$ cat src/rtl/cic_ctrl.sv
`default_nettype none
// +------------------------------------------------------------------------+
// | Module : cic_ctrl                                                      |
// | Brief  : Sequencer for an order-2 CIC decimator: clear/enable control, |
// |          decimation strobe, settling discard and valid/ready output.   |
// | Rev    : 1.0                                                           |
// +------------------------------------------------------------------------+
module cic_ctrl #(
  parameter int REGISTER_WIDTH = 20,
  parameter int RATIO_WIDTH    = 10,
  parameter int SETTLE_SAMPLES = 2
) (
  input  logic                      clk_i,
  input  logic                      rst_i,
  input  logic [RATIO_WIDTH-1:0]    cfg_ratio_i,
  input  logic                      cfg_enable_i,
  input  logic                      cfg_flush_i,
  output logic                      cic_clear_o,
  output logic                      cic_int_en_o,
  output logic                      cic_dec_stb_o,
  input  logic [REGISTER_WIDTH-1:0] cic_data_i,
  output logic [REGISTER_WIDTH-1:0] out_data_o,
  output logic                      out_valid_o,
  input  logic                      out_ready_i,
  output logic                      overrun_o,
  output logic [1:0]                state_o
);

  localparam int                     c_DW           = $clog2(SETTLE_SAMPLES + 1);
  localparam logic [c_DW-1:0]        c_LAST_DISCARD = c_DW'(SETTLE_SAMPLES - 1);
  localparam logic [c_DW-1:0]        c_DISCARD_ONE  = c_DW'(1);
  localparam logic [RATIO_WIDTH-1:0] c_RATIO_ONE    = RATIO_WIDTH'(1);
  localparam logic [RATIO_WIDTH-1:0] c_RATIO_MIN    = RATIO_WIDTH'(2);

  typedef enum logic [1:0] {
    S_IDLE   = 2'd0,
    S_CLEAR  = 2'd1,
    S_SETTLE = 2'd2,
    S_RUN    = 2'd3
  } state_t;

  state_t                    r_state;
  logic [RATIO_WIDTH-1:0]    r_ratio;
  logic [RATIO_WIDTH-1:0]    r_phase;
  logic [c_DW-1:0]           r_discard;
  logic                      r_cap;
  logic [REGISTER_WIDTH-1:0] r_data;
  logic                      r_valid;
  logic                      r_overrun;

  logic w_active;
  logic w_wrap;

  assign w_active = (r_state == S_SETTLE) || (r_state == S_RUN);
  assign w_wrap   = (r_phase == (r_ratio - c_RATIO_ONE));

  // Filter-facing controls are pure decodes of the state and phase registers.
  assign cic_clear_o   = (r_state == S_IDLE) || (r_state == S_CLEAR);
  assign cic_int_en_o  = w_active;
  assign cic_dec_stb_o = w_active && w_wrap;
  assign out_data_o    = r_data;
  assign out_valid_o   = r_valid;
  assign overrun_o     = r_overrun;
  assign state_o       = r_state;

  always_ff @(posedge clk_i) begin
    if (rst_i) begin
      r_state   <= S_IDLE;
      r_ratio   <= c_RATIO_MIN;
      r_phase   <= '0;
      r_discard <= '0;
      r_cap     <= 1'b0;
      r_data    <= '0;
      r_valid   <= 1'b0;
      r_overrun <= 1'b0;
    end else begin
      r_cap <= 1'b0;
      if (r_valid && out_ready_i) begin
        r_valid <= 1'b0;
      end

      // Disable and flush both abandon any strobe/capture in flight.
      if (!cfg_enable_i) begin
        r_state <= S_IDLE;
        r_valid <= 1'b0;
      end else if (cfg_flush_i && w_active) begin
        r_state <= S_CLEAR;
        r_valid <= 1'b0;
      end else begin
        case (r_state)
          S_IDLE: begin
            r_state <= S_CLEAR;
          end
          S_CLEAR: begin
            r_ratio   <= (cfg_ratio_i < c_RATIO_MIN) ? c_RATIO_MIN : cfg_ratio_i;
            r_phase   <= '0;
            r_discard <= '0;
            r_overrun <= 1'b0;
            r_state   <= S_SETTLE;
          end
          S_SETTLE, S_RUN: begin
            r_phase <= w_wrap ? '0 : (r_phase + c_RATIO_ONE);
            r_cap   <= w_wrap;
            if (r_cap) begin
              if (r_state == S_SETTLE) begin
                r_discard <= r_discard + c_DISCARD_ONE;
                if (r_discard == c_LAST_DISCARD) begin
                  r_state <= S_RUN;
                end
              end else begin
                r_data  <= cic_data_i;
                r_valid <= 1'b1;
                if (r_valid && !out_ready_i) begin
                  r_overrun <= 1'b1;
                end
              end
            end
          end
          default: begin
            r_state <= S_IDLE;
          end
        endcase
      end
    end
  end

endmodule
`default_nettype wire

$ cat config.mk
export PLATFORM = ihp-sg13g2
export DESIGN_NAME = cic_ctrl
export DESIGN_NICKNAME = d
export VERILOG_FILES = /design/src/rtl/cic_ctrl.sv
export SDC_FILE = /design/constraint.sdc
export NUM_CORES = 1
export LEC_CHECK = 0
export BUFFER_PORTS_ARGS = -buffer_cell sg13g2_buf_4
export CAP_MARGIN = 25
export CORE_UTILIZATION = 47
export CTS_BUF_LIST = sg13g2_buf_4
export DETAILED_ROUTE_END_ITERATION = 10
export PLACE_DENSITY_LB_ADDON = 0.05
export SYNTH_ARGS = -nofsm -noshare
export SYNTH_HDL_FRONTEND = slang
export SYNTH_SLANG_ARGS = --single-unit
$ cat constraint.sdc
create_clock -name clk_i -period 2.3 [get_ports clk_i]
set_clock_uncertainty 0.15 [all_clocks]
set_input_delay 0.23 -clock clk_i [delete_from_list [all_inputs] [get_ports clk_i]]
set_output_delay 0.23 -clock clk_i [all_outputs]
set_load 0.02 [all_outputs]
==> results by group, run 1 <==
STA
  – Normalized max-slew margin: approximately 80%
  – Post-Route Setup TNS: 0 ps
  – Worst Max-Slew Pin Slew: 510.6 ps
  – Final period util: roughly 83%
  – Number of hold violations in the final report: 0
  – Post-route worst setup slack: around 380 ps
  – Post-layout min period: 1919 ps
  – Final setup violation count: 0
  – Pins over their fanout limit: 0
  – Unrepaired setup endpoints after global routing: false
  – Pins Over Slew Limit: 0
  – Fmax achieved: 0.5210 GHz

Power and ir drop
  – Maximum resistive drop on vdd: between 0.002 and 0.003 V
  – Power Dens Cells: 258.7 nW/µm²
  – Static power due to leakage: 227.3 nW

Global routing
  – GRT Total Usage: slightly below 7%
  – Remaining Overflow, GRT: 0
  – Antenna violations before repair: 0
  – Global-route wire length before repair: 13.12 mm
  – Number of global-route vias before repair: between 2k and 2.5k
  – Maximum number of pins on one net before global-route repair: 9

Cells and area
  – Fraction of layout instances using a drive strength above 1: 17.57%
  – Number of fillers in the final layout: 487
  – Final standard cell count with taps included and fillers excluded: 404
  – Layout-stage area growth over the synthesis result: 33.12%
  – Final layout net count: 440
  – Ant diodes: 0

Floorplanning
  – FP Rows: 25
  – Effective utilization at floorplan: between 40% and 50%
  – Horiz. Die Dim: 132.1 µm
  – Placeable core region: 9117 µm²
  – Die height: 132.1 µm
  – Number of well taps: 0
  – Number of placed I/O pins: 62
  – Die ar.: 17,450 µm²

Drt
  – Wire length reported by the detailed router: 8.115 mm
  – Sum of Metal3 wire segment lengths after detailed routing: 3.473 mm
  – Length of routed wiring on Metal2: 4.511 mm
  – Antenna-violating nets left: 0
  – First-pass DRT Iterations: 4
  – Vias post-DR: ~2.1k
  – Number of remaining DRC errors: 0
  – Via density per instance: 5.193
  – Count of routing violations after the opening detailed-route iteration: 117
  – Average wire per standard cell: 20.09 µm
  – Metal4 wire len: approximately 130 µm

CTS
  – H-tree levels: 3
  – Sinks on Clock Net: 47
  – Buffer levels on the longest clock path: 2
  – Insertion delay to the later sink of the worst-skew pair: ~230 ps
  – Number of buffers inserted during clock tree synthesis: 9
  – Clock-pin slew on the worst setup and hold paths: about 50 ps
  – TritonCTS clock tree: built
  – Buffer count from post-CTS setup fixing: 0
  – Clock root buffer master: buf_4

Yosys
  – Syn Std Cell Area: 4433 µm²
  – Number of distinct library cell variants in the gate-level netlist after synthesis: 30
  – Number of warning messages in the yosys log: 1
  – Post-synthesis cell count: 278
  – Post-synthesis sequential area ratio: 51.95%
  – Count of state elements after synthesis: between 40 and 50
  – Average cell area after synthesis: 15.94 µm²

Critical path
  – Peak fanout along the critical path: 7
  – CP endpoint kind: output pin
  – Critical path data required time: between 1500 and 2000 ps
  – Data arrival at the endpoint of the critical path: ~1500 ps
  – Worst setup path category: register to output pin
  – Type of element launching the critical path: register

Placed design
  – Setup WS pre-CTS: 626.4 ps
  – Final weighted congestion of routability-driven global placement: 0.5133
  – Placed cell count: 386
  – Count of buffers inserted at the top-level ports: between 60 and 70
  – DP Wirelength: 6.522 mm

Run
  – Max cap viols: 0

Min path
  – Worst min path class: input pin to register

Run status
  – Run status: finished, final reports clean
cell type report:
cell class,count,area [µm²],area share [%]
inverter,5,27.22,0.4613
timing repair buffer,85,1132,19.19
sequential,47,2302,39.02
multi-input combinational,210,1961,33.24
clock buffer,9,130.6,2.214
clock inverter,1,5.443,0.09225
tie,47,341.1,5.781
report_power, final:
| group | internal [W] | switching [W] | total, W |
|---|---|---|---|
| logic | 0.0000518 | 0.0000422 | 0.0000941 |
| clock network | 0.000145 | 0.000174 | 0.000319 |
| registers | 0.00111 | 0.00000548 | 0.00111 |
| total | 0.00131 | 0.000221 | 0.00153 |
metrics by stage:
step	hold WS, ps	cell area (µm²)	utilization [%]	total power, W
2_1_floorplan	135.0	4766	-	0.001169
3_3_place_gp	138.6	5634	61.79	0.001212
3_5_place_dp	144.1	5634	61.79	0.001213
4_1_cts	6.296	5770	63.28	0.001533
5_1_grt	0.3999	5900	64.72	0.001586
6_report	16.05	5900	64.72	0.001527
synthesized netlist by cell type:
| cell | n | area (µm²) |
|---|---|---|
| or4_1 | 3 | 43.55 |
| nor4_2 | 1 | 21.77 |
| nand4_1 | 2 | 21.77 |
| inv_1 | 5 | 27.22 |
| xor2_1 | 8 | 116.1 |
| xnor2_1 | 7 | 101.6 |
| nand3_1 | 6 | 54.43 |
| buf_2 | 1 | 9.072 |
| a21oi_1 | 30 | 272.2 |
| buf_4 | 1 | 14.52 |
| and2_1 | 7 | 63.50 |
| nand2b_1 | 7 | 63.50 |
| or3_1 | 2 | 25.40 |
| nor2_1 | 16 | 116.1 |
| or2_1 | 2 | 18.14 |
| nor3_1 | 19 | 172.4 |
| o21ai_1 | 6 | 54.43 |
| nor2b_1 | 10 | 90.72 |
| nand2_1 | 65 | 471.7 |
| mux2_1 | 5 | 90.72 |
| tiehi | 1 | 7.258 |
| dfrbpq_1 | 47 | 2302 |
| a221oi_1 | 1 | 14.52 |
| and4_1 | 1 | 14.52 |
| buf_1 | 12 | 87.09 |
| nand3b_1 | 1 | 12.70 |
| buf_8 | 1 | 23.59 |
| a22oi_1 | 5 | 54.24 |
| and3_1 | 1 | 12.70 |
| nor4_1 | 5 | 54.43 |
routing by layer:
metal | vias to the layer above | global-route usage (%) | share of wire [%]
Metal1 | 1178 | - | -
Metal2 | 885 | 16.99 | 56
Metal3 | 35 | 10.65 | 43
Metal4 | 0 | 0.05401 | 1.6
Metal5 | - | 0 | 0
cell usage in the layout (no fill, tap or decap), drive strengths merged, types with 6 or more instances in the layout:
cell         count
a21oi           30
and2             7
buf             86
dfrbpq          47
dlygate4sd3      8
inv              6
nand2           65
nand2b           7
nand3            6
nor2            16
nor2b           10
nor3            19
nor4             6
o21ai            6
tiehi           47
xnor2            7
xor2             8
worst paths after layout:
kind	cells after the start	to	slack, ps	startpoint
worst max-delay path	7	cic_dec_stb_o	380	r_ratio[1]$_SDFFE_PP1P_
worst min-delay path	3	out_data_o[13]$_SDFFE_PP0P_	20	cic_data_i[13]
worst max register to register	7	r_phase[9]$_SDFFE_PP0P_	660	r_ratio[1]$_SDFFE_PP1P_
worst min register to register	2	out_data_o[17]$_SDFFE_PP0P_	150	out_data_o[17]$_SDFFE_PP0P_
state kept, by name, indices dropped and copies added, names as in the netlist:
register and count:
out_data_o 20, out_valid_o 1, overrun_o 1, r_cap 1, r_discard 2, r_phase 10, r_ratio 10, state_o 2
critical path: stages (launching register included):
cell and delay, ps:
dfrbpq_1 220, or4_1 300, or4_1 230, nand4_1 50, a22oi_1 110, nor3_1 170, and2_1 130, buf_4 100
what timing repair did:
| action | CTS | global route |
|---|---|---|
| hold endpoints to repair | 0 | 8 |
| gates resized for setup | 0 | 0 |
| hold buffers | 0 | 8 |
cell families (layout without fill, tap and decap cells):
group / Yosys count / after routing / share of synthesized area [%]
AO/OA/AOI/OAI: 42 / 42 / 8.920
XOR/XNOR: 15 / 15 / 4.912
buffers and inverters: 20 / 100 / 3.643
flip-flops: 47 / 47 / 51.95
multiplexers: 5 / 5 / 2.047
other: 1 / 47 / 0.1637
AND/OR/NAND/NOR: 148 / 148 / 28.37
Note: power is estimated with default switching activity, not from simulation.
==> run 2, diff against run 1 <==
- clock period: 2.3 -> 1.9 ns (I/O delays scaled with it)
==> results by group, run 2 (same netlist as run 1, synthesis figures left out) <==
Run status
  – Run status: finished, final reports clean

Min path
  – Min-Delay Path Depth: 3 (unchanged)
  – Worst min path class: input pin to register
  – Hold Path End: out_valid_o$_SDFF_PP0_
  – Min-delay src: cfg_enable_i

Run
  – Max cap viols: 0 (unchanged)

STA
  – Post-layout min period: 1758 ps
  – Pins Over Slew Limit: 0 (unchanged)
  – Normalized max-slew margin: 91.35% (+12 points)
  – Final setup violation count: 0 (unchanged)
  – Post-Route Setup TNS: 0 ps (unchanged)
  – Fmax achieved: 0.5688 GHz
  – Worst Max-Slew Pin Slew: 217.0 ps (-293.7 ps)
  – Pins over their fanout limit: 0 (unchanged)
  – Unrepaired setup endpoints after global routing: false
  – Final period util: around 90%
  – Post-route worst setup slack: 141.9 ps (-238.8 ps)
  – Number of hold violations in the final report: 0 (unchanged)
  – Hold_ws: 23.08 ps (+7.023 ps)

Power and ir drop
  – Static power due to leakage: 213.2 nW (-6.2%)
  – Power Dens Cells: 298.0 nW/µm² (+15%)
  – Maximum resistive drop on vdd: 0.002237 V (-22%)

Cells and area
  – Leading cell types in the layout, fill and taps excluded: 70 x buf_4, 65 x nand2_1, 47 x tiehi
  – Final standard cell count with taps included and fillers excluded: 433 (+7.2%)
  – Storage cell area: 2308 µm² (+0.24%)
  – Layout-stage area growth over the synthesis result: 42.86%
  – Area of the multi-input gates: 1978 µm² (+0.83%)
  – Number of flip-flops in the largest register: 20 (unchanged)
  – Final layout net count: 469 (+6.6%)
  – Fraction of layout instances using a drive strength above 1: 17.78% (+0.21 points)
  – Most common cell after layout, fill and taps aside: buf_4
  – Ant diodes: 0 (unchanged)
  – Number of fillers in the final layout: 453 (-7.0%)

Critical path
  – Worst setup path category: register to output pin
  – Beginning of the worst register-to-register path: r_ratio[3]$_SDFFE_PP0P_
  – Number of cells on the worst reg-to-reg path: 8 (+1)
  – Peak fanout along the critical path: 7 (unchanged)
  – CP endpoint kind: output pin
  – Crit-path cells: or4_1 > or4_1 > nand4_1 > a22oi_1 > nor3_2 > and2_1 > buf_4
  – Data arrival at the endpoint of the critical path: 1420 ps (-120 ps)
  – Buffers and inverters on the worst path: 1 (unchanged)
  – Type of element launching the critical path: register
  – Cell at the slowest stage of the critical path: or4_1
  – Stage delay of the slowest cell on the critical path: 300 ps (about the same)
  – Critical path data required time: 1560 ps (-360 ps)
  – Reg2reg end: r_phase[9]$_SDFFE_PP0P_
  – Worst-case register-to-register setup slack: 220 ps (-440 ps)
  – Dominant delay contributor by cell family on the critical path: simple AND/OR/NAND/NOR gates
  – Crit-path most repeated cell: or4_1

Global routing
  – Remaining Overflow, GRT: 0 (unchanged)
  – GRT Total Usage: 7.466% (+0.74 points)
  – Antenna violations before repair: 0 (unchanged)
  – Maximum number of pins on one net before global-route repair: 9 (unchanged)
  – Global-route wire length before repair: 14.64 mm (+12%)
  – Number of global-route vias before repair: 2,339 (+6.4%)

CTS
  – Buffer levels on the longest clock path: 2 (unchanged)
  – Insertion delay to the later sink of the worst-skew pair: 230 ps (about the same)
  – Number of buffers inserted during clock tree synthesis: 9 (unchanged)
  – Clock-pin slew on the worst setup and hold paths: 50 ps (about the same)
  – H-tree levels: 3 (unchanged)
  – Sinks on Clock Net: 47 (unchanged)
  – TritonCTS clock tree: built
  – Clock root buffer master: buf_4

Drt
  – Count of routing violations after the opening detailed-route iteration: 101 (-14%)
  – First-pass DRT Iterations: 4 (unchanged)
  – Antenna-violating nets left: 0 (unchanged)
  – Vias post-DR: 2,202 (+5.0%)
  – Average wire per standard cell: 20.61 µm (+2.6%)
  – Via density per instance: 5.085 (-2.1%)
  – Wire length reported by the detailed router: 8.923 mm (+10%)
  – Number of remaining DRC errors: 0 (unchanged)

Placed design
  – Final weighted congestion of routability-driven global placement: 0.5138 (about the same)
  – DP Wirelength: 6.581 mm (+0.90%)
  – Setup WS pre-CTS: 253.3 ps (-373.1 ps)
  – Placed cell count: 388 (+0.52%)
  – Count of buffers inserted at the top-level ports: 61 (unchanged)

Floorplanning
  – Effective utilization at floorplan: 48.62% (unchanged)
  – FP Rows: 25 (unchanged)
  – Die ar.: 17,450 µm² (unchanged)
  – Placeable core region: 9117 µm² (unchanged)
  – Horiz. Die Dim: 132.1 µm (unchanged)
  – Number of placed I/O pins: 62 (unchanged)
  – Number of well taps: 0 (unchanged)
  – Die height: 132.1 µm (unchanged)
## run 2: how the worst max path moves through the flow
stage / depth (start not counted) / end / slack (ps) / from
global route: 7 / cic_dec_stb_o / 10 / r_ratio[3]$_SDFFE_PP0P_
global placement: 7 / cic_dec_stb_o / 280 / r_ratio[1]$_SDFFE_PP1P_
CTS: 7 / cic_dec_stb_o / 10 / r_ratio[0]$_SDFFE_PP0P_
finish: 7 / cic_dec_stb_o / 140 / r_ratio[3]$_SDFFE_PP0P_
floorplan: 7 / r_phase[8]$_SDFFE_PP0P_ / 390 / state_o[1]$_SDFFE_PP0P_
detailed placement: 7 / r_phase[9]$_SDFFE_PP0P_ / 250 / r_ratio[1]$_SDFFE_PP1P_
## run 2: through the flow
step | area (µm²) | power, W | util [%]
final | 6332 | 0.001887 | 69.45
after global routing | 6332 | 0.001955 | 69.45
after CTS | 6274 | 0.001895 | 68.82
after detailed placement | 5648 | 0.001469 | 61.95
after global placement | 5648 | 0.001468 | 61.95
after floorplan | 4766 | 0.001415 | -
## run 2: area by class of cell
cell class / count / share of cell area (%)
Clock buffer: 9 / 2.063
Tie cell: 47 / 5.387
Sequential cell: 47 / 36.45
Multi-Input combinational cell: 210 / 31.23
Timing Repair Buffer: 114 / 24.36
Clock inverter: 1 / 0.08596
Inverter: 5 / 0.4298
## run 2: power breakdown
group          switching, W  internal (W)
clock network      0.000214      0.000176
registers        0.00000669       0.00134
logic             0.0000593     0.0000889
## run 2: worst register-to-register path, stage by stage, from the launching register on
cell	delay, ps
dfrbpq_2	200
or4_1	300
buf_1	110
xnor2_1	80
nand3_1	160
buf_1	110
nor4_2	220
buf_1	170
nor3_1	60
## run 2: timing repair
| action | CTS | global route |
|---|---|---|
| resized for setup | 0 | 6 |
| hold endpoints to repair | 30 | 0 |
| endpoints found under the setup margin | 1 | 1 |
| pin swaps | 1 | 5 |
| hold buffers | 30 | 0 |
| setup buffers | 0 | 5 |
## run 2: layer usage
| layer | vias up | global-route usage (%) | routed length, µm | share of wire (%) |
|---|---|---|---|---|
| Metal1 | 1235 | - | - | - |
| Metal5 | - | 0 | 0 | 0 |
| Metal4 | 0 | 0 | 211 | 2.4 |
| Metal2 | 937 | 20.31 | 5152 | 58 |
| Metal3 | 30 | 10.78 | 3560 | 40 |
==> run 3, diff against run 2 <==
--- a/constraint.sdc
+++ b/constraint.sdc
@@ -3,3 +3,3 @@
 set_input_delay 0.19 -clock clk_i [delete_from_list [all_inputs] [get_ports clk_i]]
 set_output_delay 0.19 -clock clk_i [all_outputs]
-set_load 0.02 [all_outputs]
+set_load 0.005 [all_outputs]
==> results by group, run 3 (same netlist as run 1, synthesis figures left out) <==
Drt
  – Wire length reported by the detailed router: 9.326 mm (+4.5%)
  – Antenna-violating nets left: 0 (unchanged)
  – Number of remaining DRC errors: 0 (unchanged)
  – Vias post-DR: 2,248 (+2.1%)
  – Via density per instance: 5.168 (+1.6%)
  – Average wire per standard cell: 21.44 µm (+4.0%)
  – Count of routing violations after the opening detailed-route iteration: 179 (+77%)
  – First-pass DRT Iterations: 4 (unchanged)

Critical path
  – Buffers and inverters on the worst path: 2 (+1)
  – Critical path data required time: 1560 ps (about the same)
  – CP endpoint kind: output pin
  – Peak fanout along the critical path: 7 (unchanged)
  – Worst setup path category: register to output pin
  – Crit-path cells: or4_1 > buf_1 > nor4_1 > a22oi_1 > nor3_2 > and2_1 > buf_4
  – Stage delay of the slowest cell on the critical path: 280 ps (-20 ps)
  – Data arrival at the endpoint of the critical path: 1480 ps (+60 ps)
  – Type of element launching the critical path: register
  – Dominant delay contributor by cell family on the critical path: simple AND/OR/NAND/NOR gates
  – Cell at the slowest stage of the critical path: or4_1

STA
  – Worst Max-Slew Pin Slew: 236.8 ps (+19.86 ps)
  – Normalized max-slew margin: 90.56% (-0.79 points)
  – Final period util: 96.01% (+3.5 points)
  – Fmax achieved: 0.5482 GHz (-3.6%)
  – Post-layout min period: 1824 ps (+66.13 ps)
  – Pins over their fanout limit: 0 (unchanged)
  – Pins Over Slew Limit: 0 (unchanged)
  – Final setup violation count: 0 (unchanged)
  – Number of hold violations in the final report: 0 (unchanged)

Floorplanning
  – Effective utilization at floorplan: 48.62% (unchanged)
  – Number of placed I/O pins: 62 (unchanged)
  – Die height: 132.1 µm (unchanged)
  – Placeable core region: 9117 µm² (unchanged)
  – Number of well taps: 0 (unchanged)
  – FP Rows: 25 (unchanged)
  – Horiz. Die Dim: 132.1 µm (unchanged)
  – Die ar.: 17,450 µm² (unchanged)

CTS
  – Buffer levels on the longest clock path: 2 (unchanged)
  – Clock-pin slew on the worst setup and hold paths: 40 ps (about the same)
  – H-tree levels: 3 (unchanged)
  – TritonCTS clock tree: built
  – Sinks on Clock Net: 47 (unchanged)
  – Insertion delay to the later sink of the worst-skew pair: 230 ps (about the same)
  – Number of buffers inserted during clock tree synthesis: 9 (unchanged)
  – Clock root buffer master: buf_4

Cells and area
  – Ant diodes: 0 (unchanged)
  – Final layout net count: 471 (+0.43%)
  – Design area: 6345 µm² (+0.20%)
  – Leading cell types in the layout, fill and taps excluded: 70 x buf_4, 65 x nand2_1, 47 x tiehi
  – Most common cell after layout, fill and taps aside: buf_4
  – Number of fillers in the final layout: 445 (-1.8%)
  – Layout-stage area growth over the synthesis result: 43.14%
  – Fraction of layout instances using a drive strength above 1: 17.01% (-0.77 points)
  – Number of flip-flops in the largest register: 20 (unchanged)

Global routing
  – Number of global-route vias before repair: 2,356 (+0.73%)
  – Maximum number of pins on one net before global-route repair: 9 (unchanged)
  – GRT Total Usage: 7.792% (+0.33 points)
  – Antenna violations before repair: 0 (unchanged)
  – Global-route wire length before repair: 15.11 mm (+3.2%)
  – Remaining Overflow, GRT: 0 (unchanged)

Run
  – Max cap viols: 0 (unchanged)

Run status
  – Run status: finished, final reports clean

Power and ir drop
  – Overall Power: 0.001888 W (about the same)
  – Maximum resistive drop on vdd: 0.002751 V (+23%)
  – Static power due to leakage: 213.9 nW (+0.34%)
  – Power Dens Cells: 297.5 nW/µm² (-0.19%)

Placed design
  – Standard cell area after detailed placement: 5641 µm² (-0.13%)
  – Final weighted congestion of routability-driven global placement: 0.5138 (unchanged)
  – DP Wirelength: 6.609 mm (+0.43%)
  – Count of buffers inserted at the top-level ports: 61 (unchanged)

Min path
  – Worst min path class: input pin to register
[run 3: final timing paths]
check	startpoint	cells past startpoint	to	slack, ps
worst max register to register	r_ratio[2]$_SDFFE_PP0P_	8	r_phase[6]$_SDFFE_PP0P_	150
worst min register to register	out_data_o[18]$_SDFFE_PP0P_	2	out_data_o[18]$_SDFFE_PP0P_	160
worst max-delay path	r_ratio[2]$_SDFFE_PP0P_	7	cic_dec_stb_o	80
worst min-delay path	cfg_enable_i	3	out_valid_o$_SDFF_PP0_	40
[run 3: power breakdown]
part	internal (W)	total (W)	switching, W
Clock	0.000176	0.000390	0.000214
Sequential	0.00134	0.00135	0.00000654
Combinational	0.0000904	0.000150	0.0000594
Total	0.00161	0.00189	0.000280
[run 3: worst register-to-register path: cells and delay by family (launching register included)]
| family | cells | stage delay [ps] |
|---|---|---|
| flops | 1 | 220 |
| buf+inv | 3 | 350 |
| mux | 1 | 220 |
| simple gates | 4 | 680 |
[run 3: area by class of cell]
class                           instances  area [µm²]  share of cell area (%)
Sequential cell                        47        2304                   36.32
Multi-Input combinational cell        210        1970                   31.06
Timing Repair Buffer                  116        1566                   24.68
Tie cell                               47       341.1                   5.376
Clock buffer                            9       130.6                   2.059
Inverter                                5       27.22                  0.4289
Clock inverter                          1       5.443                 0.08579
[run 3: routing by layer]
| layer | track usage (%) | vias up | part of all wire [%] | wire length (µm) |
|---|---|---|---|---|
| Metal2 | 21.60 | 960 | 57 | 5332 |
| Metal1 | - | 1238 | - | - |
| Metal5 | 0 | - | 0.021 | 2 |
| Metal3 | 10.84 | 48 | 39 | 3656 |
| Metal4 | 0.1350 | 2 | 3.6 | 335 |
[run 3: repair_timing]
item | CTS | global route
hold buffers | 31 | 0
setup buffers | 0 | 7
hold endpoints to repair | 32 | 0
pin swaps | 0 | 3
resized for setup | 1 | 2
setup endpoints to repair | 1 | 1
[run 3: per-stage QoR]
stage | setup TNS [ps] | hold slack [ps] | setup slack (ps) | cells | util, %
after CTS | 0 | 29.28 | 60.03 | 428 | 68.99
after global routing | -11.63 | 30.04 | -11.63 | 435 | 69.59
after floorplan | 0 | 126.2 | 448.9 | 324 | -
final | 0 | 43.29 | 75.74 | 435 | 69.59
after global placement | 0 | 138.3 | 292.2 | 387 | 61.87
after detailed placement | 0 | 145.1 | 261.3 | 387 | 61.87
